File: config.mk
export PLATFORM = asap7
export DESIGN_NAME = fpu_seq_ctrl
export DESIGN_NICKNAME = d
export VERILOG_FILES = /design/src/rtl/fpu_seq_ctrl_pkg.sv /design/src/rtl/fpu_step_counter.sv /design/src/rtl/fpu_seq_ctrl.sv
export SDC_FILE = /design/constraint.sdc
export NUM_CORES = 1
export LEC_CHECK = 0
export BUFFER_PORTS_ARGS = -buffer_cell BUFx3_ASAP7_75t_R
export CORE_MARGIN = 0.5
export CORE_UTILIZATION = 40
export CORNER = BC
export DETAILED_ROUTE_END_ITERATION = 8
export SLEW_MARGIN = 20
export SYNTH_ARGS = -nofsm -noshare
export SYNTH_HDL_FRONTEND = slang
export SYNTH_HIERARCHICAL = 1
export SYNTH_MINIMUM_KEEP_SIZE = 0
export SYNTH_SLANG_ARGS = --single-unit
File: constraint.sdc
# times in ps, capacitances in fF
create_clock -name clk -period 170 [get_ports clk]
set_input_delay 25.5 -clock clk [delete_from_list [all_inputs] [get_ports clk]]
set_output_delay 25.5 -clock clk [all_outputs]
set_load 2 [all_outputs]
File: src/rtl/fpu_seq_ctrl_pkg.sv
// fpu_seq_ctrl_pkg: state encodings and FP opcode values shared by the FP sequencer files.
package fpu_seq_ctrl_pkg;
  typedef enum logic [2:0] {
    S_IDLE  = 3'd0,
    S_EXEC  = 3'd1,
    S_NORM  = 3'd2,
    S_ROUND = 3'd3,
    S_DONE  = 3'd4
  } state_t;
  localparam logic FP_OP_ADD = 1'b0;
  localparam logic FP_OP_MUL = 1'b1;
endpackage

File: src/rtl/fpu_step_counter.sv
// fpu_step_counter: loadable down-counter with zero flag, holds at zero instead of wrapping.
module fpu_step_counter #(
  parameter int W = 2
) (
  input  logic         clk,
  input  logic         reset,
  input  logic         load,
  input  logic [W-1:0] load_val,
  input  logic         dec,
  output logic [W-1:0] cnt,
  output logic         zero
);
  assign zero = cnt == '0;
  always_ff @(posedge clk)
    if (reset) cnt <= '0;
    else if (load) cnt <= load_val;
    else if (dec && !zero) cnt <= cnt - 1'b1;
endmodule

File: src/rtl/fpu_seq_ctrl.sv
// fpu_seq_ctrl: multi-cycle FP add/mul sequencer (latch, exec, normalize, round); FPU_ZERO_BYPASS_EN adds an FMUL zero-operand shortcut.
module fpu_seq_ctrl
  import fpu_seq_ctrl_pkg::*;
#(
  parameter int MUL_CYC  = 3,
  parameter int NORM_MAX = 24
) (
  input  logic clk,
  input  logic reset,
  input  logic Start,
  input  logic FpOp,
  input  logic OpAZero,
  input  logic OpBZero,
  input  logic NormDone,
  output logic Stall,
  output logic LatchOps,
  output logic ExecEn,
  output logic NormShift,
  output logic RoundEn,
  output logic ResultValid,
  output logic ZeroOut,
  output logic Exc
);
  localparam int CW = $clog2(MUL_CYC + 1);
  localparam int NW = $clog2(NORM_MAX + 1);
  state_t state;
  logic op_q, exc_q, rst_d, go, byp, cnt_zero;
  logic [CW-1:0] cnt;
  logic [NW-1:0] ncnt;
  // The first cycle after reset is held quiet, so a Start there is not accepted.
  assign go = state == S_IDLE && Start && !rst_d;
`ifdef FPU_ZERO_BYPASS_EN
  logic zero_q;
  assign byp = go && FpOp == FP_OP_MUL && (OpAZero || OpBZero);
  assign ZeroOut = ResultValid && zero_q;
  logic unused_ops;
  assign unused_ops = op_q;
`else
  assign byp = 1'b0;
  assign ZeroOut = 1'b0;
  logic unused_ops;
  assign unused_ops = ^{op_q, OpAZero, OpBZero};
`endif
  fpu_step_counter #(.W(CW)) u_exec_cnt (
    .clk(clk),
    .reset(reset),
    .load(go),
    .load_val(CW'((FpOp == FP_OP_MUL ? MUL_CYC : 1) - 1)),
    .dec(state == S_EXEC),
    .cnt(cnt),
    .zero(cnt_zero)
  );
  always_ff @(posedge clk) begin
    if (reset) begin
      state <= S_IDLE;
      op_q <= 1'b0;
      exc_q <= 1'b0;
      ncnt <= '0;
      rst_d <= 1'b1;
`ifdef FPU_ZERO_BYPASS_EN
      zero_q <= 1'b0;
`endif
    end else begin
      rst_d <= 1'b0;
      case (state)
        S_IDLE: if (go) begin
          op_q <= FpOp;
          state <= byp ? S_DONE : S_EXEC;
`ifdef FPU_ZERO_BYPASS_EN
          zero_q <= byp;
`endif
        end
        S_EXEC: if (cnt_zero) begin
          state <= S_NORM;
          ncnt <= '0;
        end
        S_NORM:
          if (NormDone) state <= S_ROUND;
          else if (ncnt == NW'(NORM_MAX - 1)) begin
            exc_q <= 1'b1;
            state <= S_ROUND;
          end else ncnt <= ncnt + 1'b1;
        S_ROUND: state <= S_DONE;
        S_DONE: begin
          state <= S_IDLE;
          exc_q <= 1'b0;
`ifdef FPU_ZERO_BYPASS_EN
          zero_q <= 1'b0;
`endif
        end
        default: state <= S_IDLE;
      endcase
    end
  end
  assign Stall = !reset && (state == S_IDLE ? go : state != S_DONE);
  assign LatchOps = !reset && go;
  assign ExecEn = !reset && state == S_EXEC;
  assign NormShift = !reset && state == S_NORM && !NormDone;
  assign RoundEn = !reset && state == S_ROUND;
  assign ResultValid = !reset && state == S_DONE;
  assign Exc = ResultValid && exc_q;
endmodule

; ---- Yosys cells after proc, flatten, opt, wreduce, memory -nomap -nowiden
; Cells that the tools add are included.
[totals]
in_bits = 7
n_memories = 0
mem_bits_rw = 0
latch_bits = 0
register_bits = 12
romBits = 0
output_inout_bits = 8
[classes]
mul = 0
shifts = 0
mux = 17
n_bitwise = 0
eq_ne = 12
magnitude_cmp = 0
div_mod_pow = 0
add_sub_neg = 3
reduce_logical = 23
[op_table]
columns = operator, n
row1 = $mux W5, 3
row2 = $mux W3, 4
row3 = $pmux W3 S4, 1
row4 = $logic_and A1 B1 Y1, 11
row5 = $ne A2 B2 Y1 const B, 5
row6 = $pmux W5 S2, 1
row7 = $eq A3 B2 Y1 const B, 2
row8 = $mux W2, 3
row9 = $ne A3 B3 Y1 const B, 2
row10 = $reduce_and A3 Y1, 2
row11 = $reduce_bool A2 Y1, 3
row12 = $add A5 B1 Y5 const B, 1
row13 = $eq A5 B5 Y1 const B, 1
row14 = $logic_not A1 Y1, 4
row15 = $mux W1, 4
row16 = $reduce_and A4 Y1, 1
row17 = $sub A2 B1 Y2 const B, 2
row18 = $eq A3 B1 Y1 const B, 1
row19 = $eq A3 B3 Y1 const B, 1
row20 = $logic_not A3 Y1, 1
row21 = $logic_not A2 Y1, 1
row22 = $pmux W1 S2, 1

; ---- Longest topological paths before layout
; Gate-level depths: netlist (run 1).
[logic_depth]
ltp_word = 5
mapped_depth = 6

; ---- Hierarchy
; Netlist (run 1), hierarchy kept.
[modules_own_cells]
columns = mod, area_each_um2, cells_each, n_inst
row1 = fpu_seq_ctrl, 8.296, 71, 1
row2 = fpu_step_counter, 1.618, 15, 1

; ---- Least setup slack after synthesis (run 1)
; No wires, ideal clock.
[synth_path]
path_type = register to register
startpoint = register state[0]
endpoint = register ncnt[4]
setup_time_ps = 15.1
stages_incl_launch_ff = 7
arrival_ps = 156.4
path_buffers = 1
path_slack_ps = -1.5
path_cell_list = DFFHQNx1 BUFx6f INVx4 OR4x2 OR3x2 OAI21x1 OA21x2
[synth_between]
elab_chain_cells = 3
elab_cells_between_ends = 8
[synth_lines]
columns = element, line_no
row1 = from (decl), fpu_seq_ctrl.sv:26  ; state_t state;
row2 = from (signal assigned), fpu_seq_ctrl.sv:68  ; state <= byp ? S_DONE : S_EXEC;
row3 = $eq A3 B2 Y1 / $eq A3 B1 Y1 (equally long branches), fpu_seq_ctrl.sv:65  ; case (state)
row4 = $ne A2 B2 Y1 (no source line) / $reduce_bool A2 Y1 (equally long branches), --
row5 = $reduce_and A4 Y1 (no source line), --
row6 = to (signal assigned), fpu_seq_ctrl.sv:82  ; end else ncnt <= ncnt + 1'b1;
row7 = to (decl), fpu_seq_ctrl.sv:29  ; logic [NW-1:0] ncnt;
; Several ways; a longest one is shown, not always the timed one.
; A chain may end at the register's enable or synchronous reset.

; ---- Worst setup path after layout (run 1)
[layout_path]
startpoint = register state[0]
endpoint = output Exc
[layout_between]
elab_chain_cells = 3
[layout_lines]
columns = element, line_no
row1 = $eq A3 B3 Y1, fpu_seq_ctrl.sv:100  ; assign ResultValid = !reset && state == S_DONE;
row2 = $logic_and A1 B1 Y1, fpu_seq_ctrl.sv:100
row3 = $logic_and A1 B1 Y1, fpu_seq_ctrl.sv:101  ; assign Exc = ResultValid && exc_q;
row4 = to (decl), fpu_seq_ctrl.sv:22  ; output logic Exc
; No other way between the ends.

==> flow_results.org, run 1 <==
** Critical path
- Critical Path AT :: 164 ps
- CP max stage delay :: approximately 50 ps
- The worst setup path is captured at an output pin.
- Among all stages on the critical path, the largest delay is contributed by DFFHQNx1.
- In this design, the largest share of critical-path delay is due to flip-flops.
- The worst setup path is launched from a register.
- STA puts the critical path data required time at 145 ps.
- In this run the worst path has a maximum fanout of 3.
- Crit path kind :: register to output pin
- The critical path contains buffers and inverters numbering 3 combined.
- Crit path cell chain :: BUFx6f, NAND2x2, OR3x1, OR2x2, INVx1, BUFx3

** Status
- Violations in the final reports :: hold timing, setup timing
- Result of the run :: finished, violations left

** Clocking
- The clock reaches the later pin of the worst-skew pair after ~31 ps.
- The tree built by TritonCTS fans out to 12 sinks.
- TritonCTS built the clock tree.
- In this run the number of H-tree levels came out at 1.
- No sink is reached through more buffers than the 2 on the longest clock path.
- Root buffer selected by CTS :: BUFx2
- Clock transition at the registers of the reported paths :: ~18 ps
- Number of CTS-inserted buffers :: 3

** Timing
- Setup repair after global routing could not meet its margin everywhere.
- Fmax :: 5.27 GHz
- Final period util :: 112%
- Max-Slew Margin vs Limit :: between 80 and 90%
- After layout, the minimum clock period comes to 190 ps.
- At the pin with the least slew margin, the transition time is between 40 and 50 ps.
- Setup violations remaining at the end of the flow were counted as 11.
- On the final layout, the worst clock skew is 2.13 ps.
- Worst hold margin :: -3.30 ps
- Across all setup checks in the final design, the least slack found is -19.7 ps.
- Final count of pins violating max slew :: 0
- Hold violation total from the final report :: 1

** Logic synthesis
- The synthesized design devotes to its leading area cell type 35.3% of total area.
- In this run, synthesis produced a sequential element count of 12.
- The most common cell in the synthesized netlist is INVx1.
- After synthesis, flip-flops and latches occupy 35.3% of the total area.
- Netlist Area Pre-Place :: 9.91 µm²
- Synthesized instance count :: 86
- FFs w/ async S/R, synth :: 0%
- Sorting the synthesized cells by how often they occur yields 14 x INVx1, 12 x DFFHQNx1, 10 x OA21x2, 8 x AO21x1.
- Top_reg_cell synth :: DFFHQNx1
- By area the synthesized netlist is led by DFFHQNx1 35%, OA21x2 10%, AO21x1 7.1%, INVx1 6.2%, OAI21x1 5.9%.
- Yosys printed 33 warnings.
- Netlist cell types :: 24
- Most area-hungry cell type in the Yosys netlist :: DFFHQNx1
- A synthesized cell averages 0.115 µm².

** Placement
- IO buf count :: 11
- The congestion estimate from routability-driven global placement came to 0.483.
- Placed Instance Area :: between 10 and 15 µm²
- Inst Count DP :: 141
- Detailed-placement wirelength estimate :: around 130 µm

** Drt
- WL/cell :: between 1 and 1.5 µm
- The first detailed-routing pass took 2 iterations.
- In the routed layout, each cell is associated on average with a via count of 5.27.
- In this run, the number of DRC markers left after iteration 0 of detailed routing was 8.
- In this run the remaining antenna-violating nets after routing total 0.
- Summing over every cut layer, the via total after detailed routing is 806.
- Routed wire length :: 169 µm
- DRC violation count after routing :: 0

** Floorplanning
- Full die area :: about 36 µm²
- Initial standard-cell utilization of the core :: 41.5%
- After floorplanning, the core was divided into 18 placement rows.
- 15 I/O pins were placed.
- Die W :: 5.98 µm
- Die height :: 5.98 µm
- Area of the core :: 23.9 µm²

** Final layout
- Final Net Count :: between 100 and 150
- Post-route non-filler standard cell count :: 153
- P&R area growth vs syn :: 39.9%
- Summing all non-filler instances in the final layout gives an area of 13.9 µm².
- Cells with a size suffix above 1 make up 52.1% of the layout.
- 0 antenna diodes ended up in the layout.

** Power
- Leakage power total :: 10.1 nW
- In this run the power density over the cells is 19500 nW/µm².
- Across the VDD grid, the largest voltage drop is between 0.006 and 0.007 V.

** GRT
- The first global-routing pass estimated 293 µm of wire.
- Number of global-route vias before repair :: ~740
- Total routing resource utilization after global routing :: 6.53%
- Global routing finished with a remaining overflow of 0.
- Largest net degree at the start of global routing :: 10

** Flow run
- Max-cap violations in this run came to 0.

** Min path
- The path class of the tightest hold or removal check is input pin to register.
[path summary, 6_finish.rpt]
check / startpoint / slack (ps) / cells after the start / to
worst max-delay path: state[0] / -20 / 6 / Exc
worst min-delay path: reset / -3 / 1 / rst_d
worst max register to register: state[1] / -6 / 5 / ncnt[4]
worst min register to register: ncnt[4] / 49 / 1 / ncnt[4]
[power breakdown]
part / internal, mW / switching, mW / total (mW)
Combinational: 0.0423 / 0.0326 / 0.0749
Clock: 0.0379 / 0.0385 / 0.0764
Sequential: 0.114 / 0.00552 / 0.119
[cell families (layout without fill, tap and decap cells)]
group | after synthesis | in the layout | synth area share, %
AND/OR/NAND/NOR | 27 | 27 | 25.7
AO/OA/AOI/OAI | 26 | 26 | 26.8
buffers and inverters | 20 | 50 | 11.8
flip-flops | 12 | 12 | 35.3
other | 1 | 2 | 0.441
[metrics by stage]
step	total power [mW]	TNS, ps	setup slack (ps)	util, %
3_3_place_gp	0.190	0	3.62	52.6
2_1_floorplan	0.173	-1.61	-1.10	-
6_report	0.271	-110	-19.7	58.1
4_1_cts	0.271	-109	-19.7	57.3
3_5_place_dp	0.190	0	2.89	52.6
5_1_grt	0.278	-159	-24.5	58.1
[metal layers]
metal / vias up / wire length [µm] / GRT usage [%]
M3: 28 / 86 / 13.0
M1: 347 / - / -
M2: 422 / 66 / 14.5
M4: 9 / 11 / 2.06
M5: 0 / 5 / 2.37
M6: 0 / 0 / 0
M7: - / 0 / 0
[flip-flops by register name, summed over array words and instances (netlist names)]
name and count:
ncnt 5, exc_q 1, u_exec_cnt/cnt 2, state 3, rst_d 1
[cells in the final DEF, fill, tap and decap left out, drive strengths merged]
master / n
AND2: 3
AND3: 4
AND4: 3
AND5: 1
AO21: 8
BUF: 33
DFFHQN: 12
INV: 17
NAND2: 2
NOR2: 3
NOR3: 1
OA21: 10
OA211: 3
OAI21: 5
OR2: 3
OR3: 6
OR4: 1
TIELO: 2
[area by class of cell]
class                           count  area [µm²]
Timing Repair Buffer               29        2.60
Tie cell                            2      0.0875
Inverter                           17       0.846
Clock buffer                        4       0.335
Multi-Input combinational cell     53        5.44
Sequential cell                    12        3.51
Fill cell                         145        10.0
Tap cell                           36        1.05
[timing repair]
item,CTS,global route
endpoints found under the hold margin,1,1
pin swaps,2,0
resized for setup,3,1
setup endpoints to repair,6,12
setup buffers,6,2
(Power assumes the default switching activity.)
==> run 2, diff against run 1 <==
--- a/config.mk
+++ b/config.mk
@@ -7,9 +7,10 @@
 export LEC_CHECK = 0
 export BUFFER_PORTS_ARGS = -buffer_cell BUFx3_ASAP7_75t_R
 export CORE_MARGIN = 0.5
-export CORE_UTILIZATION = 40
+export CORE_UTILIZATION = 48
 export CORNER = BC
 export DETAILED_ROUTE_END_ITERATION = 8
+export PLACE_DENSITY = 0.75
 export SLEW_MARGIN = 20
 export SYNTH_ARGS = -nofsm -noshare
 export SYNTH_HDL_FRONTEND = slang
==> flow_results.org, run 2 (synthesis gave the netlist of run 1 again) <==
** Drt
- Antenna Violating Nets Remaining :: 0 (unchanged)
- The total vias in the final route was 812 (+0.74%).
- DRC violation count after routing :: 0 (unchanged)
- Drt via density :: 5.27 (about the same)
- WL/cell :: 1.22 µm (+11%)
- The final wirelength is 188 µm (+11%).
- The iteration-0 DRC count of the detailed router was 14 (+6).
- The first-pass iteration count of the detailed router was 2 (unchanged).

** Final layout
- Top reg by flops :: ncnt
- Registers with the most flip-flops :: ncnt (5), state (3), u_exec_cnt/cnt (2)
- In the layout the commonest cells are 30 x BUFx3, 12 x INVx1, 12 x DFFHQNx1.
- The flip-flop count of the largest register, all copies and words added was 5 (unchanged).
- The final core area utilization is 72.6% (+15 points).
- P&R area growth vs syn :: 41.8%
- The count of antenna diodes in the layout is 0 (unchanged).
- Leading cell type in the layout, fill and taps excluded :: BUFx3
- Proportion of layout cells with a drive suffix above 1 :: 52.5% (+0.32 points)
- Post-route non-filler standard cell count :: 154 (+0.65%)
- Final Net Count :: 130 (+4.0%)
- The cell area after layout was 14.1 µm² (+1.4%).

** Min path
- The tightest min-delay check is of the input pin to register type.
- Hold path start :: reset

** Clocking
- CTS tree :: done
- The clock sink count was 12 (unchanged).
- Clock transition at the registers of the reported paths :: 18 ps (about the same)
- Number of buffers on the longest clock path :: 2 (unchanged)
- The cell sitting at the root of the clock tree is a BUFx2.
- The clock latency on the worst-skew pair was 31 ps (about the same).
- The total number of H-tree levels is 1 (unchanged).
- Number of CTS-inserted buffers :: 3 (unchanged)

** Floorplanning
- Full die area :: 30.7 µm² (-14%)
- Die W :: 5.54 µm (-7.3%)
- Area of the core :: 19.4 µm² (-19%)
- Row count :: 16 (-2)
- I/O pin count :: 15 (unchanged)
- Die height :: 5.54 µm (-7.3%)
- Initial standard-cell utilization of the core :: 51.2% (+9.7 points)

** GRT
- The number of global-route vias before repair was 791 (+6.3%).
- The wire length of the first global-routing pass was 312 µm (+6.5%).
- The overflow left after global routing came to 0 (unchanged).
- Largest net degree at the start of global routing :: 10 (unchanged)
- The global router's overall resource usage was 8.79% (+2.3 points).

** Placement
- The final RePlAce weighted congestion came to 0.513 (+6.3%).
- Placed Instance Area :: 12.6 µm² (+0.46%)
- Detailed-placement wirelength estimate :: 126 µm (-2.2%)
- The post-placement cell count came to 139 (-1.4%).
- Worst setup slack before clock tree synthesis :: 5.29 ps (+2.40 ps)
- The number of buffers inserted by port buffering is 11 (unchanged).

** Power
- The total power of the final layout was 273 µW (+0.88%).
- Maximum resistive drop on vdd :: 0.00558 V (-17%)
- Leakage power total :: 10.9 nW (+8.3%)
- The power per standard cell area is 19400 nW/µm² (-0.48%).

** Critical path
- The data required time at the worst endpoint came to 145 ps (about the same).
- Critical path endpoint :: NormShift
- The worst-path maximum fanout is 2 (-1).
- Crit. Startpoint :: state[0]
- Crit path kind :: register to output pin
- The worst endpoint data arrival time was 166 ps (+2 ps).
- The worst-case reg-to-reg path depth came to 7 (+2).
- STA classifies the critical path startpoint as a register.
- The worst register-to-register path ends at ncnt[1].
- Reg-to-reg critical path startpoint :: state[0]
- The register-to-register setup slack was -11 ps (-5 ps).
- STA classifies the critical path endpoint as an output pin.

** Timing
- Fmax :: 5.23 GHz (-0.87%)
- The transition time at the pin with the least slew margin was 41.0 ps (-0.809 ps).
- The setup slack after layout was -21.4 ps (-1.67 ps).
- Setup repair after global routing could not meet its margin everywhere.
- The setup total negative slack came to -138 ps (-27.7 ps).
- # setup viols final :: 13 (+2)
- The tightest hold margin is 10.6 ps (+13.9 ps).
- The number of failing hold endpoints at the final stage was 0 (-1).
- Fin Clk Skew :: 1.67 ps (-0.463 ps)
- The minimum period implied by the final worst setup slack was 191 ps (+1.67 ps).
- Max-Slew Margin vs Limit :: 87.2% (+0.25 points)
- Final count of pins violating max slew :: 0 (unchanged)
- The final cycle utilization of the critical path came to 113% (+0.98 points).

** Status
- The run finished, with violations left.
- The checks that failed: setup timing.

** Flow run
- Maximum capacitance violations :: 0 (unchanged)
## run 2: what timing repair did
| action | 4_1_cts | 5_1_grt |
|---|---|---|
| hold endpoints to repair | 1 | 0 |
| gates resized for setup | 0 | 4 |
| pin swaps | 2 | 4 |
| hold buffers | 1 | 0 |
| setup buffers | 7 | 4 |
| setup endpoints to repair | 6 | 12 |
## run 2: routing by layer
layer	vias up	track usage (%)	routed length [µm]
M7	-	0	0
M6	0	0	0
M5	0	3.81	5
M4	9	2.94	15
M3	39	18.6	101
M2	407	17.6	65
M1	357	-	-
## run 2: how the worst min path moves through the flow
stage / to / slack, ps / depth (start not counted)
6_report: rst_d / 11 / 2
2_1_floorplan: rst_d / 16 / 0
4_1_cts: rst_d / 10 / 2
5_1_grt: rst_d / 9 / 2
3_5_place_dp: rst_d / 31 / 1
3_3_place_gp: rst_d / 31 / 1
## run 2: final cells by class
type                            instances  area, µm²
Inverter                               17      0.860
Sequential cell                        12       3.50
Timing Repair Buffer                   34       3.13
Multi-Input combinational cell         53       5.21
Fill cell                             111       5.31
Clock buffer                            4      0.335
Tie cell                                2     0.0875
Tap cell                               32      0.933
## run 2: critical path, stage by stage (launching register included)
cell and delay (ps):
DFFHQNx1 44, BUFx3 18, INVx4 5, OR4x2 31
BUFx3 15, NOR2x1 7, BUFx3 14
## run 2: power by group
group / leakage, nW / internal, mW / total [mW] / switching, mW
registers: 1.96 / 0.114 / 0.117 / 0.00320
clock network: 0.217 / 0.0379 / 0.0759 / 0.0380
logic: 8.72 / 0.0448 / 0.0803 / 0.0355
==> run 3, diff against run 2 <==
--- a/config.mk
+++ b/config.mk
@@ -11,6 +11,7 @@
 export CORNER = BC
 export DETAILED_ROUTE_END_ITERATION = 8
 export PLACE_DENSITY = 0.75
+export REMOVE_ABC_BUFFERS = 1
 export SLEW_MARGIN = 20
 export SYNTH_ARGS = -nofsm -noshare
 export SYNTH_HDL_FRONTEND = slang
==> flow_results.org, run 3 (synthesis gave the netlist of run 1 again) <==
** Drt
- The first-pass iteration count of the detailed router was 2 (unchanged).
- The iteration-0 DRC count of the detailed router is 4 (-10).
- Routed wire length :: 233 µm (+24%)
- DRC violation count after routing :: 0 (unchanged)
- The remaining antenna violation count was 0 (unchanged).
- WL/cell :: 1.46 µm (+19%)
- Overall via count from detail_route :: 925 (+14%)
- The post-detailed-route via-to-cell ratio came to 5.78 (+9.6%).

** Critical path
- Crit path kind :: register to output pin
- Buffers and inverters on the worst path :: 4 (unchanged)
- Crit path cell chain :: BUFx3, INVx4, OR4x2, BUFx3, NOR2x1, BUFx3
- The worst endpoint data arrival time is 169 ps (+3 ps).
- The total stage count of the critical path came to 6 (unchanged).
- CP max stage delay :: 42 ps (-2 ps)
- The data required time at the worst endpoint is 145 ps (about the same).
- Slowest cell on crit path :: DFFHQNx1
- Highest net fanout along the worst path :: 3 (+1)
- Type of element launching the critical path :: register
- Type of element capturing the critical path :: output pin
- Cell repeated most along the worst path :: BUFx3
- Family with the most delay on the worst path :: buffers and inverters
- The worst-case reg-to-reg path depth is 7 (unchanged).

** Final layout
- Fill cell instance count of the final layout :: 90 (-19%)
- The fraction of final layout cells sized beyond drive strength 1 is 56.3% (+3.8 points).
- The area growth from synthesis to layout is 49.3%.
- Registers with the most flip-flops :: ncnt (5), state (3), u_exec_cnt/cnt (2)
- The count of antenna diodes in the layout is 0 (unchanged).
- Final Net Count :: 136 (+4.6%)
- Commonest cells after routing, fill and taps aside :: 37 x BUFx3, 13 x INVx1, 12 x DFFHQNx1
- Flip-flop count of the largest register after layout :: 5 (unchanged)
- Leading cell type in the layout, fill and taps excluded :: BUFx3
- Top reg by flops :: ncnt

** Clocking
- TritonCTS built the clock tree.
- The clock-pin transition on the worst setup and hold timing paths was 19 ps (about the same).
- The clock latency on the worst-skew pair was 32 ps (about the same).
- Number of CTS-inserted buffers :: 3 (unchanged)
- The root buffer cell chosen for the clock tree is BUFx2.
- Total clock sinks :: 12 (unchanged)
- Number of buffers on the longest clock path :: 2 (unchanged)
- H-tree lvl count :: 1 (unchanged)

** Timing
- Actual slew at the worst max-slew pin :: 33.6 ps (-7.40 ps)
- Hold violation total from the final report :: 0 (unchanged)
- Final period util :: 114% (+1.8 points)
- Setup slack after layout :: -24.5 ps (-3.12 ps)
- Final critical path time including I/O delays and setup :: 194 ps (+3.12 ps)
- The number of endpoints failing setup at the final stage came to 12 (-1).
- Setup repair after global routing missed its margin :: yes
- Worst hold margin :: 9.85 ps (-0.747 ps)
- Max-Slew Margin vs Limit :: 89.5% (+2.3 points)
- The clock tree skew after final layout came to 2.28 ps (+0.610 ps).
- The total count of max-transition violations in the final report is 0 (unchanged).
- The fmax came to 5.14 GHz (-1.6%).

** Floorplanning
- Initial standard-cell utilization of the core :: 51.2% (unchanged)
- The core outline area came to 19.4 µm² (unchanged).
- Die W :: 5.54 µm (unchanged)
- Die height :: 5.54 µm (unchanged)
- The overall die area was 30.7 µm² (unchanged).
- Row count :: 16 (unchanged)
- The count of boundary I/O pins came to 15 (unchanged).

** GRT
- The number of global-route vias before repair is 839 (+6.1%).
- Wire length of the first global-routing pass :: 348 µm (+12%)
- The overflow left after global routing is 0 (unchanged).
- The pin count of the biggest net entering global routing was 8 (-2).
- Total routing resource utilization after global routing :: 9.57% (+0.78 points)

** Placement
- The pre-CTS setup slack is 6.06 ps (+0.773 ps).
- The number of buffers inserted by port buffering is 11 (unchanged).
- Weighted congestion reported at the end of routability-driven placement :: 0.494 (-3.8%)
- Detailed-placement wirelength estimate :: 136 µm (+7.2%)

** Power
- The total power of the final layout is 289 µW (+6.0%).
- The power per standard cell area is 19600 nW/µm² (+0.69%).
- The maximum vdd drop was 0.00639 V (+15%).
- Leakage power total :: 11.3 nW (+4.0%)

** Min path
- Cell depth of the worst hold path :: 2 (unchanged)
- The tightest min-delay check is of the input pin to register type.

** Status
- The checks that failed: setup timing.
- The run finished, with violations left.

** Flow run
- Maximum capacitance violations :: 0 (unchanged)
[run 3: cell type report]
class / instances / area, µm² / area share, %
Sequential cell: 12 / 3.50 / 23.6
Clock buffer: 4 / 0.335 / 2.27
Multi-Input combinational cell: 53 / 5.50 / 37.1
Tap cell: 32 / 0.933 / 6.31
Tie cell: 2 / 0.0875 / 0.591
Inverter: 17 / 0.846 / 5.71
Timing Repair Buffer: 40 / 3.60 / 24.3
[run 3: through the flow]
step / setup TNS [ps] / instances / cell area, µm² / util (%)
global placement: 0 / 143 / 12.9 / 66.7
detailed placement: 0 / 143 / 12.9 / 66.7
CTS: -73.1 / 156 / 14.4 / 74.6
global route: -188 / 160 / 14.8 / 76.4
floorplan: -54.1 / 84 / 9.62 / -
finish: -151 / 160 / 14.8 / 76.4
[run 3: path summary, 6_finish.rpt]
| path | start | slack, ps | end |
|---|---|---|---|
| min | reset | 10 | rst_d |
| max | state[0] | -24 | NormShift |
| min reg2reg | ncnt[4] | 50 | ncnt[4] |
| max reg2reg | state[0] | -12 | ncnt[4] |
[run 3: worst register-to-register path: stages, from the launching register on]
cell      delay (ps)
DFFHQNx1          42
BUFx3             18
INVx4              5
OR4x2             34
BUFx3             16
OR3x2             31
OAI21x1           12
OA21x2            16
[run 3: what timing repair did]
item | CTS | global route
setup buffers | 8 | 5
pin swaps | 3 | 5
hold endpoints to repair | 1 | 0
gates resized for setup | 7 | 0
hold buffers | 1 | 0
setup endpoints to repair | 5 | 10
[run 3: per-layer routing]
layer	vias up	global-route usage [%]	wire [µm]
M4	13	2.94	18
M6	0	0	0
M2	479	18.8	84
M5	0	2.59	5
M7	-	0	0
M3	64	21.8	125
M1	369	-	-
[run 3: report_power, final]
part | switching, mW | internal, mW
Sequential | 0.00343 | 0.113
Clock | 0.0405 | 0.0379
Combinational | 0.0413 | 0.0528
Total | 0.0852 | 0.204
